**src/rtl/mips_pkg.sv**
```systemverilog
// Shared MIPS front-end constants: instruction geometry, decode field
// positions, the NOP encoding and the fetch step.
package mips_pkg;

  localparam int unsigned INSTR_W    = 32;
  localparam int unsigned ADDR_W     = 32;
  localparam int unsigned FIELD_W    = 6;
  localparam int unsigned OPCODE_MSB = 31;
  localparam int unsigned OPCODE_LSB = 26;
  localparam int unsigned FUNCT_MSB  = 5;
  localparam int unsigned FUNCT_LSB  = 0;
  localparam int unsigned PC_STEP    = 4;

  localparam logic [INSTR_W-1:0] NOP_INSTR        = 32'h0000_0000;
  localparam logic [ADDR_W-1:0]  DEFAULT_RESET_PC = 32'h0000_0000;

endpackage

```
**src/rtl/if_skid_buf.sv**
```systemverilog
// One-entry skid buffer holding a fetched {instr, pc} pair.
//   clk, rst_n         clock, async active-low reset
//   push/pushInstr/
//   pushPc             load a new entry (wins over pop when both set)
//   pop                release the held entry
//   flush              drop the held entry (wins over everything)
//   full, instr, pc    registered entry state
module if_skid_buf
  import mips_pkg::*;
#(
  parameter int unsigned AW = ADDR_W,
  parameter int unsigned DW = INSTR_W
) (
  input  logic          clk,
  input  logic          rst_n,
  input  logic          push,
  input  logic [DW-1:0] pushInstr,
  input  logic [AW-1:0] pushPc,
  input  logic          pop,
  input  logic          flush,
  output logic          full,
  output logic [DW-1:0] instr,
  output logic [AW-1:0] pc
);

  logic          fullD;
  logic [DW-1:0] instrD;
  logic [AW-1:0] pcD;

  // Next-state: flush dominates, a push refills even while popping.
  always_comb begin
    fullD  = full;
    instrD = instr;
    pcD    = pc;
    if (flush) begin
      fullD = 1'b0;
    end else if (push) begin
      fullD  = 1'b1;
      instrD = pushInstr;
      pcD    = pushPc;
    end else if (pop) begin
      fullD = 1'b0;
    end
  end

  always_ff @(posedge clk or negedge rst_n) begin
    if (!rst_n) begin
      full  <= 1'b0;
      instr <= '0;
      pc    <= '0;
    end else begin
      full  <= fullD;
      instr <= instrD;
      pc    <= pcD;
    end
  end

endmodule

```
**src/rtl/if_fetch_stage.sv**
```systemverilog
// Instruction-fetch stage: owns the PC, issues reads to a 1-cycle-latency
// instruction memory, buffers up to two words (out register + skid) and
// hands them to decode over valid/ready. Redirects flush wrong-path state.
//   clk, rst_n            clock, async active-low reset
//   imem_req, imem_addr   read strobe / word address to instruction memory
//   imem_rdata            read data, valid the cycle after imem_req
//   redirect_valid/_pc    branch/jump redirect, highest priority
//   id_valid, id_ready    decode handshake
//   id_instr, id_pc       registered instruction and its address
//   id_opcode, id_funct   pre-sliced decode fields of id_instr
module if_fetch_stage
  import mips_pkg::*;
#(
  parameter int unsigned    AW       = ADDR_W,
  parameter int unsigned    DW       = INSTR_W,
  parameter logic [AW-1:0]  RESET_PC = AW'(DEFAULT_RESET_PC)
) (
  input  logic               clk,
  input  logic               rst_n,
  output logic               imem_req,
  output logic [AW-1:0]      imem_addr,
  input  logic [DW-1:0]      imem_rdata,
  input  logic               redirect_valid,
  input  logic [AW-1:0]      redirect_pc,
  output logic               id_valid,
  input  logic               id_ready,
  output logic [DW-1:0]      id_instr,
  output logic [AW-1:0]      id_pc,
  output logic [FIELD_W-1:0] id_opcode,
  output logic [FIELD_W-1:0] id_funct
);

  logic [AW-1:0] pcQ, pcD;
  logic [AW-1:0] reqPcQ, reqPcD;
  logic          pendingQ, pendingD;
  logic          outValidQ, outValidD;
  logic [DW-1:0] outInstrQ, outInstrD;
  logic [AW-1:0] outPcQ, outPcD;

  logic          skidFull;
  logic [DW-1:0] skidInstr;
  logic [AW-1:0] skidPc;
  logic          skidPush, skidPop, skidFlush;

  logic          fire;
  logic          redirectLive;
  logic [1:0]    heldSum;
  logic [1:0]    occ;
  logic [AW-1:0] redirectAddr;

  if_skid_buf #(.AW(AW), .DW(DW)) uSkid (
    .clk      (clk),
    .rst_n    (rst_n),
    .push     (skidPush),
    .pushInstr(imem_rdata),
    .pushPc   (reqPcQ),
    .pop      (skidPop),
    .flush    (skidFlush),
    .full     (skidFull),
    .instr    (skidInstr),
    .pc       (skidPc)
  );

  // Issue logic. Reads are suppressed while in reset so the strobe reads 0
  // there; after release the first read goes out in the very next cycle.
  always_comb begin
    fire         = outValidQ && id_ready;
    redirectLive = rst_n && redirect_valid;
    redirectAddr = {redirect_pc[AW-1:2], 2'b00};
    heldSum      = 2'(outValidQ) + 2'(skidFull) + 2'(pendingQ);
    occ          = heldSum - 2'(fire);
    imem_req     = rst_n && ((occ < 2'd2) || redirect_valid);
    imem_addr    = redirectLive ? redirectAddr : pcQ;
  end

  // Next-state for PC, pending read and output register; routes responses.
  always_comb begin
    pcD       = pcQ;
    reqPcD    = imem_req ? imem_addr : reqPcQ;
    pendingD  = imem_req;
    outValidD = outValidQ;
    outInstrD = outInstrQ;
    outPcD    = outPcQ;
    skidPush  = 1'b0;
    skidPop   = 1'b0;
    skidFlush = 1'b0;

    if (redirect_valid) begin
      // Everything buffered or returning this cycle is wrong-path.
      pcD       = redirectAddr + AW'(PC_STEP);
      outValidD = 1'b0;
      outInstrD = DW'(NOP_INSTR);
      outPcD    = '0;
      skidFlush = 1'b1;
    end else begin
      if (imem_req) begin
        pcD = pcQ + AW'(PC_STEP);
      end
      if (outValidQ && !fire) begin
        // Out is held; a returning word can only go to the skid.
        skidPush = pendingQ;
      end else if (skidFull) begin
        // Skid is older than any arriving word, so it drains first.
        outValidD = 1'b1;
        outInstrD = skidInstr;
        outPcD    = skidPc;
        skidPop   = 1'b1;
        skidPush  = pendingQ;
      end else if (pendingQ) begin
        outValidD = 1'b1;
        outInstrD = imem_rdata;
        outPcD    = reqPcQ;
      end else begin
        outValidD = 1'b0;
        outInstrD = DW'(NOP_INSTR);
        outPcD    = '0;
      end
    end
  end

  always_ff @(posedge clk or negedge rst_n) begin
    if (!rst_n) begin
      pcQ       <= RESET_PC;
      reqPcQ    <= RESET_PC;
      pendingQ  <= 1'b0;
      outValidQ <= 1'b0;
      outInstrQ <= DW'(NOP_INSTR);
      outPcQ    <= '0;
    end else begin
      pcQ       <= pcD;
      reqPcQ    <= reqPcD;
      pendingQ  <= pendingD;
      outValidQ <= outValidD;
      outInstrQ <= outInstrD;
      outPcQ    <= outPcD;
    end
  end

  assign id_valid  = outValidQ;
  assign id_instr  = outInstrQ;
  assign id_pc     = outPcQ;
  assign id_opcode = outInstrQ[OPCODE_MSB:OPCODE_LSB];
  assign id_funct  = outInstrQ[FUNCT_MSB:FUNCT_LSB];

  // The issue rule keeps held + in-flight words within the two slots.
  assert property (@(posedge clk) disable iff (!rst_n) heldSum <= 2'd2);

endmodule

```
**config.mk**
```make
export PLATFORM = asap7
export DESIGN_NAME = if_fetch_stage
export DESIGN_NICKNAME = d
export VERILOG_FILES = /design/src/rtl/mips_pkg.sv /design/src/rtl/if_skid_buf.sv /design/src/rtl/if_fetch_stage.sv
export SDC_FILE = /design/constraint.sdc
export NUM_CORES = 1
export LEC_CHECK = 0
export ABC_CLOCK_PERIOD_IN_PS = 410
export BUFFER_PORTS_ARGS = -buffer_cell BUFx2_ASAP7_75t_R
export CAP_MARGIN = 5
export CORE_MARGIN = 1.2
export CORE_UTILIZATION = 55
export CORNER = TC
export CTS_BUF_LIST = BUFx8_ASAP7_75t_R
export DETAILED_ROUTE_END_ITERATION = 10
export PLACE_DENSITY = 0.87
export SETUP_SLACK_MARGIN = 5.0
export SLEW_MARGIN = 20
export SYNTH_ARGS = -nofsm -noshare
export SYNTH_HDL_FRONTEND = slang
export SYNTH_SLANG_ARGS = --single-unit
export TNS_END_PERCENT = 30
```
**constraint.sdc**
```tcl
# times in ps, capacitances in fF
create_clock -name clk -period 410 [get_ports clk]
set_clock_uncertainty 5 [all_clocks]
set_input_delay 0 -clock clk [delete_from_list [all_inputs] [get_ports clk]]
set_output_delay 0 -clock clk [all_outputs]
set_load 0.5 [all_outputs]
```
==> results of run 1 <==
-- final timing paths --
check / startpoint / to / slack, ps / cells past startpoint
max: pcQ[2] / pcQ[24] / 28 / 6
min: rst_n / pcQ[15] / 1 / 4
max reg2reg: pcQ[2] / pcQ[24] / 28 / 6
min reg2reg: id_pc[28] / id_pc[28] / 51 / 1
max in group asynchronous: rst_n / uSkid.instr[31] / 344 / 4
min in group clk: imem_rdata[17] / id_instr[17] / 2 / 6
-- metrics by stage --
step | utilization | cell area [um^2]
after floorplan | - | 161
after global placement | 0.632 | 173
after detailed placement | 0.632 | 173
after CTS | 0.701 | 191
after global routing | 0.701 | 191
final | 0.701 | 191
-- cell families (layout without fill, tap and decap cells) --
family / after synthesis / count (layout) / share of synthesized area
AOI/OAI and AO/OA: 348 / 348 / 0.275
xor gates and xnor gates: 14 / 14 / 0.0147
buffers and inverters: 208 / 525 / 0.0776
DFF: 187 / 187 / 0.465
other: 2 / 191 / 0.000574
and+or+nand+nor: 273 / 273 / 0.167
-- cell type report --
class	instances	share of cell area
Tap cell	122	0.0186
Clock inverter	15	0.0129
Tie cell	191	0.0437
Inverter	118	0.0270
Clock buffer	17	0.0155
Multi-Input combinational cell	635	0.363
Sequential cell	187	0.370
Timing Repair Buffer	375	0.149
-- cell usage in the layout (no fill, tap or decap), types with 36 or more instances in the layout --
cell type    netlist  routed
AND2x2            77      77
AO21x1            82      82
AOI21x1           36      36
AOI22x1           36      36
BUFx2             87     353
DFFASRHQNx1      187     187
INVx1            118     118
NAND2x1           67      67
NOR2x1            48      48
OA21x2            59      59
OAI22x1           63      63
TIEHIx1            1     187
-- power by group --
part / switching, mW / internal, mW
Combinational: 0.192 / 0.187
Sequential: 0.0710 / 0.552
Clock: 0.221 / 0.165
-- metal layers --
metal | routed length [um] | part of all wire | vias up | track usage
M1 | - | - | 4310 | -
M2 | 1190 | 0.34 | 6535 | 0.281
M3 | 1760 | 0.50 | 974 | 0.237
M4 | 479 | 0.14 | 94 | 0.0302
M5 | 72 | 0.021 | 0 | 0.0211
M6 | 0 | 0 | 0 | 0
M7 | 0 | 0 | - | 0
-- state kept, by name, indices dropped and copies added (netlist names) --
signal	count
pendingQ	1
id_pc	30
uSkid.instr	32
uSkid.full	1
reqPcQ	30
uSkid.pc	30
id_valid	1
pcQ	30
id_instr	32
-- worst min-delay path: cells and delay by family --
family / cells / cell delay (ps)
buffers and inverters: 4 / 105
==> qor.yml, run 1 <==
timing:
  setup_slack_ps: 28.2
  period_minus_slack_ps: 382
  maxSlewViolCount: 0
  rsz0062_at_grt: "false"
  hold_viol: 0
  setup_tns_ps: 0
  relSlewSlack: 0.311
  setup_viol_count_final: 0
  worst_pin_slew_ps: 221
  fin_crit_sh: 0.931
  fmax_mhz: 2620
  hold-worst-slack_ps: 1.17
synthesis:
  synth_top_flop_cell: "DFFASRHQNx1"
  synth.most_common_cell: "DFFASRHQNx1"
  yosysUniqueCellTypes: 36
  async_flop_share: 1.00
  synth_cells: 1032
  synthTopCellsByArea: "DFFASRHQNx1, OAI22x1, AO21x1, AND2x2, BUFx2"
  synth_top_area_cell: "DFFASRHQNx1"
  synth_top_area_share: 0.465
  syn_area_um2: 152
  syn_avg_cell_area_um2: 0.148
  synth_common_cells: "DFFASRHQNx1, INVx1, BUFx2, AO21x1, AND2x2"
  yosysWarnings: 1
  synth_seq_cells: 187
  yosysSeqAreaShare: 0.465
clocking:
  cts.path.max_buffers: 2
  cts-resized-gates: 0
  cts_buffers: 17
  postCtsSetupBuffers: 0
  clock_latency_ps: 67
  cts_root_buffer: "BUFx8"
  cts_tree: "done"
  clock-sinks: 187
  clkSlewWorstSetupHoldPaths_ps: 22
  hold_buffers: 183
  htreeDepth: 4
die:
  chipWidth_um: 19.0
  fp-row-count: 61
  die-area_um2: 363
  io_pins: 178
  initial_core_util: 0.558
  core_um2: 273
  die_h_um: 19.0
worst_setup_path:
  cp_max_fo: 11
  cp_cell_sequence: "OR3x1 > AO22x1 > OR4x1 > OR3x1 > OA211x2 > OA211x2"
  cp_top_family: "simple AND/OR/NAND/NOR gates"
  worstPathRequired_ps: 463
  worstSetupPathType: "reg2reg"
  crit_arrival_ps: 435
  crit_slowest_cell: "DFFASRHQNx1"
  slowest_delay_ps: 78
  start_kind: "flop"
  cp_num_buf_inv: 0
  endpoint_kind: "flop"
placement:
  hpwl_mm: 2.28
  io_buffers: 171
  dp.cells: 1444
  gp_congestion: 0.545
  pre_cts_ws_ps: 41.6
cells_and_area:
  n_antenna_cell: 0
  drive_gt1_frac: 0.394
  areaGrowthSynthToFinish_pct: 25.6
  instances_no_fill: 1660
  multi_input_area_um2: 69.5
  fillers: 1219
  layout.area.seq_um2: 70.9
  nets: 1593
detailed_routing:
  routed_wirelength_mm: 3.50
  wl_per_cell_um: 2.11
  via_per_inst: 7.18
  dr.pass1.iters: 4
  final_antenna_net_count: 0
  drt_iter0_drc: 348
  drc_errors: 0
  vias: 11900
min_path:
  min_path_type: "in2async"
grt:
  grt_max_degree: 83
  grt_pass1_wl_mm: 5.55
  grt_use_total: 0.116
  grt_pass1_vias: 10800
  grt_remaining_overflow: 0
status:
  status: "finished clean"
flow_run:
  maxCapViolCount: 0
power:
  power_density_nw_per_um2: 7260
  finalPower_mw: 1.39
  ir_worst_vdd_mv: 3.87
  p_leak_nw: 131
No activity file was read; power rests on OpenSTA's default activity.
==> run 2, diff against run 1 <==
--- a/config.mk
+++ b/config.mk
@@ -18,5 +18,7 @@
 export SLEW_MARGIN = 20
 export SYNTH_ARGS = -nofsm -noshare
 export SYNTH_HDL_FRONTEND = slang
+export SYNTH_HIERARCHICAL = 1
+export SYNTH_MINIMUM_KEEP_SIZE = 0
 export SYNTH_SLANG_ARGS = --single-unit
 export TNS_END_PERCENT = 30
==> run 2 against run 1 <==
Non-clock buffer count down 6. Utilization shrank 1.2 points. Routed wire length is 4.0% higher. Via count up 5.8%. Sequential share of layout area grew 0.23 points. Worst hold slack better by 1.8 ps. Flip-flop and latch count increased by 4. Cell area grew 1.5%. Register-to-register slack better by 8 ps. Critical path type unchanged.
==> qor.yml, run 2 <==
status:
  status: "finished clean"
grt:
  grt_max_degree: 79  # -4.8%
  grt_use_total: 0.117  # +0.00122
  grt_pass1_vias: 11200  # +4.3%
  grt_busiest_layer: "M2"
  gr-usage-m2: 0.276  # -0.00493
  m3_usage: 0.244  # +0.00718
  grt_remaining_overflow: 0  # unchanged
  grt_pass1_wl_mm: 5.68  # +2.3%
  use_m4: 0.0327  # +0.00247
worst_setup_path:
  worstPathRequired_ps: 453  # -10 ps
  slowest_delay_ps: 88  # +10 ps
  worstSetupPathType: "reg2reg"
  cp_cell_sequence: "NOR3x1 > OA222x2 > AND4x1 > AND3x1 > XNOR2x2 > AOI211x1 > BUFx2"
  crit_slowest_cell: "DFFASRHQNx1"
  crit_arrival_ps: 417  # -18 ps
  cp_max_fo: 10  # -1
  start_kind: "flop"
  endpoint_kind: "flop"
cells_and_area:
  fin_util: 0.689  # -0.0122
  multi_input_area_um2: 68.0  # -2.2%
  final_common_cell: "BUFx2"
  layout.area.seq_um2: 72.4  # +2.1%
  areaGrowthSynthToFinish_pct: 23.4
  design_area_um2: 194  # +1.5%
  final_cell_mix: "BUFx2, DFFASRHQNx1, TIEHIx1"
  n_antenna_cell: 0  # unchanged
  drive_gt1_frac: 0.406  # +0.0119
  fillers: 1371  # +12%
  nets: 1671  # +4.9%
power:
  finalPower_mw: 1.48  # +6.6%
  power_density_nw_per_um2: 7620  # +5.0%
  p_leak_nw: 134  # +2.6%
  ir_worst_vdd_mv: 3.25  # -16%
die:
  core_um2: 282  # +3.3%
  fp-row-count: 62  # +1.6%
  io_pins: 178  # unchanged
  initial_core_util: 0.558  # about the same
  die-area_um2: 373  # +2.9%
  die_h_um: 19.3  # +1.4%
  chipWidth_um: 19.3  # +1.4%
synthesis:
  synth-simple-area-share: 0.163  # -0.00402
  synth_common_cells: "DFFASRHQNx1, INVx1, OA21x2, AND3x1, BUFx2"
  synth_seq_cells: 191  # +2.1%
  synth.most_common_cell: "DFFASRHQNx1"
  yosysWarnings: 33  # +32
  synth_comb_area_leader: "compound AO/OA/AOI/OAI gates"
  synth_top_area_share: 0.460  # -0.00545
  syn_area_um2: 157  # +3.3%
  synth_cells: 1114  # +7.9%
  synth_top_area_cell: "DFFASRHQNx1"
  async_flop_share: 1.00  # unchanged
  synth_top_flop_cell: "DFFASRHQNx1"
  syn_avg_cell_area_um2: 0.141  # -4.3%
  yosysSeqAreaShare: 0.460  # -0.00545
  synth_compound_area_frac: 0.252  # -0.0231
  yosys.area_share.xor_xnor: 0.0163  # +0.00156
  yosysUniqueCellTypes: 41  # +14%
  synthTopCellsByArea: "DFFASRHQNx1, OA21x2, AO221x1, INVx1, AND3x1"
  synth_fa_ha_area_frac: 0.000833  # +0.000833
timing:
  fmax_mhz: 2670  # +2.1%
  setup_viol_count_final: 0  # unchanged
  hold-worst-slack_ps: 2.94  # +1.77 ps
  fin_crit_sh: 0.912  # -0.0189
  period_minus_slack_ps: 374  # -7.76 ps
  maxSlewViolCount: 0  # unchanged
  relSlewSlack: 0.483  # +0.172
  rsz0062_at_grt: "false"
  hold_viol: 0  # unchanged
  setup_tns_ps: 0  # unchanged
  worst_pin_slew_ps: 165  # -55.1 ps
clocking:
  cts.path.max_buffers: 2  # unchanged
  cts_root_buffer: "BUFx8"
  clock_latency_ps: 67  # about the same
  postCtsSetupBuffers: 0  # unchanged
  cts_buffers: 17  # unchanged
  clock-sinks: 191  # +2.1%
  cts_tree: "done"
  htreeDepth: 4  # unchanged
  clkSlewWorstSetupHoldPaths_ps: 21  # about the same
detailed_routing:
  routed_wirelength_mm: 3.64  # +4.0%
  drc_errors: 0  # unchanged
  via_per_inst: 7.24  # +0.92%
  final_antenna_net_count: 0  # unchanged
  drt_iter0_drc: 464  # +33%
  wl_per_cell_um: 2.09  # -0.81%
  vias: 12600  # +5.8%
  dr.pass1.iters: 5  # +1
placement:
  hpwl_mm: 2.39  # +4.9%
  placed_cell_area_um2: 176  # +1.9%
  gp_congestion: 0.536  # -1.7%
  io_buffers: 173  # +1.2%
flow_run:
  maxCapViolCount: 0  # unchanged
min_path:
  min_path_type: "in2reg"
run 2: final cells by class:
cell class	count	share of cell area
multi-input cells	644	0.350
tie cells	195	0.0439
flip-flops and latches	191	0.373
repair buffers	369	0.145
clock inverters	14	0.0119
inverters	185	0.0419
clock buffers	18	0.0162
well taps	124	0.0186
run 2: path summary, 6_finish.rpt:
path	slack, ps	from	to	cells after the start
worst max-delay path	36	pcQ[2]	pcQ[21]	7
worst min-delay path	3	imem_rdata[2]	id_instr[2]	5
worst max register to register	36	pcQ[2]	pcQ[21]	7
worst min register to register	60	pcQ[28]	pcQ[28]	1
max in group asynchronous	287	rst_n	pcQ[20]	7
min in group asynchronous	7	rst_n	id_pc[25]	5
run 2: logic make-up after synthesis:
| group | after synthesis |
|---|---|
| AOI/OAI and AO/OA | 352 |
| xor gates and xnor gates | 16 |
| adders and majority gates | 1 |
| buffers and inverters | 276 |
| DFF | 191 |
| other | 3 |
| and+or+nand+nor | 275 |
run 2: stage by stage:
stage | instances | worst slack (ps)
CTS | 1731 | 41.5
floorplan | 1306 | 76.2
global route | 1740 | 27.5
detailed placement | 1536 | 51.8
global placement | 1536 | 58.0
finish | 1740 | 36.0
run 2: layer usage:
layer  up-vias  wire (um)
M1        4555          -
M2        6769       1170
M3        1188       1830
M4          90        583
M5           0         66
M6           0          0
M7           -          0
run 2: where the power goes:
part / internal (mW) / total (mW) / switching (mW)
Combinational: 0.232 / 0.454 / 0.222
Sequential: 0.584 / 0.632 / 0.0485
Clock: 0.172 / 0.394 / 0.223
run 2: worst max-delay path: cells and delay by family, from the launching register on:
kind	cells	cell delay, ps
AND/OR/NAND/NOR	3	140
buffers and inverters	1	21
AO/OA/AOI/OAI	2	62
flip-flops	1	88
XOR/XNOR	1	36
run 2: what timing repair did:
action                    CTS  global route
hold buffers              163             7
resized for setup           0             0
hold endpoints to repair  227             7
==> run 3, diff against run 2 <==
--- a/config.mk
+++ b/config.mk
@@ -21,4 +21,3 @@
 export SYNTH_HIERARCHICAL = 1
 export SYNTH_MINIMUM_KEEP_SIZE = 0
 export SYNTH_SLANG_ARGS = --single-unit
-export TNS_END_PERCENT = 30
==> constraint.sdc (replaced) <==
# times in ps, capacitances in fF
create_clock -name clk -period 410 [get_ports clk]
set_clock_uncertainty 5 [all_clocks]
set_input_delay 20.5 -clock clk [delete_from_list [all_inputs] [get_ports clk]]
set_output_delay 20.5 -clock clk [all_outputs]
set_load 0.5 [all_outputs]
==> run 3 against run 2 <==
Die area did not move. Cell area fell by 4.1%. First-iteration DRC count fell by 1.9%. Fmax fell by 1.5%. Flip-flop and latch count did not move. Sequential power barely moved. Setup slack got worse by 5.6 ps. Highest routed layer unchanged. Via count fell by 4.5%.
==> qor.yml, run 3 (synthesis gave the netlist of run 2 again) <==
worst_setup_path:
  worstPathRequired_ps: 385  # -69 ps
  endpoint_kind: "output port"
  critPathLaunch: "uSkid/full"
  cp_max_fo: 34  # +24
  start_kind: "flop"
  crit_arrival_ps: 354  # -63 ps
  cp_cell_sequence: "INVx1 > INVx1 > MAJx2 > OAI21x1 > INVx2 > BUFx4f > BUFx2"
  crit_top_cell: "INVx1"
  rr_startpoint: "pcQ[2]"
  cp_num_buf_inv: 5  # +4
  worstSetupPathType: "reg2out"
  slowest_delay_ps: 65  # -22 ps
  cp_top_family: "buffers and inverters"
  crit_slowest_cell: "DFFASRHQNx1"
detailed_routing:
  drt_iter0_drc: 455  # -1.9%
  routed_wirelength_mm: 3.41  # -6.5%
  drc_errors: 0  # unchanged
  wl_m2_mm: 1.15  # -1.0%
  final_antenna_net_count: 0  # unchanged
  m4_length_um: 509  # -13%
  wl_m3_mm: 1.67  # -8.9%
  vias: 12000  # -4.5%
  wl_per_cell_um: 2.09  # about the same
  dr.pass1.iters: 4  # -1
  via_per_inst: 7.40  # +2.2%
timing:
  hold_viol: 0  # unchanged
  setup_tns_ps: 0  # unchanged
  worst_pin_slew_ps: 209  # +43.2 ps
  maxSlewViolCount: 0  # unchanged
  hold-worst-slack_ps: 1.50  # -1.44 ps
  rsz0062_at_grt: "false"
  period_minus_slack_ps: 380  # +5.63 ps
  setup_viol_count_final: 0  # unchanged
  relSlewSlack: 0.348  # -0.135
  fin_crit_sh: 0.926  # +0.0137
  fmax_mhz: 2630  # -1.5%
grt:
  grt_use_total: 0.110  # -0.00747
  grt_max_degree: 98  # +24%
  grt_pass1_vias: 10700  # -4.4%
  grt_remaining_overflow: 0  # unchanged
  grt_pass1_wl_mm: 5.34  # -6.0%
power:
  p_leak_nw: 125  # -7.3%
  ir_worst_vdd_mv: 3.65  # +12%
  power_density_nw_per_um2: 7790  # +2.3%
cells_and_area:
  drive_gt1_frac: 0.361  # -0.0451
  n_antenna_cell: 0  # unchanged
  final_cell_mix: "BUFx2, DFFASRHQNx1, TIEHIx1"
  areaGrowthSynthToFinish_pct: 18.3
  design_area_um2: 186  # -4.1%
  final_common_cell: "BUFx2"
  nets: 1557  # -6.8%
placement:
  hpwl_mm: 2.41  # +0.94%
  io_buffers: 173  # unchanged
  gp_congestion: 0.543  # +1.2%
  placed_cell_area_um2: 176  # +0.40%
flow_run:
  maxCapViolCount: 0  # unchanged
die:
  initial_core_util: 0.558  # unchanged
  core_um2: 282  # unchanged
  fp-row-count: 62  # unchanged
  die-area_um2: 373  # unchanged
  die_h_um: 19.3  # unchanged
  io_pins: 178  # unchanged
  chipWidth_um: 19.3  # unchanged
min_path:
  min_path_type: "in2reg"
  min-delay-start: "imem_rdata[20]"
clocking:
  postCtsSetupBuffers: 0  # unchanged
  clock-sinks: 191  # unchanged
  clock_latency_ps: 66  # -2 ps
  cts.path.max_buffers: 2  # unchanged
  cts_buffers: 17  # unchanged
  cts_tree: "done"
  cts_root_buffer: "BUFx8"
  clkSlewWorstSetupHoldPaths_ps: 22  # about the same
  htreeDepth: 4  # unchanged
status:
  status: "finished clean"
-- run 3: changes by cell type in the layout (fill, tap and decap cells not counted), sizes merged --
cell,before,now
BUF,387,272
CKINVDC,4,6
INV,195,194
-- run 3: worst min-delay path, delay by kind of cell --
kind / cells / cell delay, ps
buffers and inverters: 2 / 33
AOI/OAI and AO/OA: 1 / 19
and+or+nand+nor: 1 / 15
-- run 3: cell type report --
class / instances / area (um^2)
repair buffers: 255 / 19.8
tie cells: 195 / 8.53
clock buffers: 17 / 2.97
flip-flops and latches: 191 / 72.4
well taps: 124 / 3.62
clock inverters: 15 / 2.78
inverters: 185 / 8.15
multi-input cells: 644 / 68.0
fillers: 1387 / 95.8
-- run 3: layer usage --
metal  share of wire  vias to the layer above  track usage
M2              0.34                     6588        0.266
M5             0.022                        0       0.0194
M3              0.49                     1013        0.224
M7                 0                        -            0
M6                 0                        0            0
M4              0.15                      103       0.0278
M1                 -                     4327            -
-- run 3: worst paths after layout --
kind	endpoint	slack (ps)	cells past startpoint
hold reg to reg	pcQ[28]	62	1
max in group asynchronous	id_pc[10]	310	4
setup reg to reg	pcQ[21]	41	7
min in group asynchronous	id_instr[2]	9	4
setup / recovery	imem_req	30	7
hold / removal	uSkid/instr[20]	1	4
-- run 3: power breakdown --
group | total (mW) | internal (mW) | switching [mW] | leakage (nW)
Clock | 0.383 | 0.163 | 0.220 | 5.94
Combinational | 0.436 | 0.220 | 0.216 | 86.8
Sequential | 0.632 | 0.584 | 0.0482 | 31.8
Total | 1.45 | 0.967 | 0.484 | 125
-- run 3: per-stage QoR --
stage	worst slack, ps	instances	power, mW	util
after detailed placement	44.3	1540	1.07	0.626
final	30.4	1626	1.45	0.660
after CTS	11.9	1621	1.45	0.659
after global placement	46.5	1540	1.06	0.626
after floorplan	76.2	1306	0.971	-
after global routing	15.1	1626	1.50	0.660
-- run 3: timing repair --
action                                 CTS  global route
setup endpoints to repair                0             1
endpoints found under the hold margin   82             5
gates resized for setup                  0             3
hold buffers                            49             5
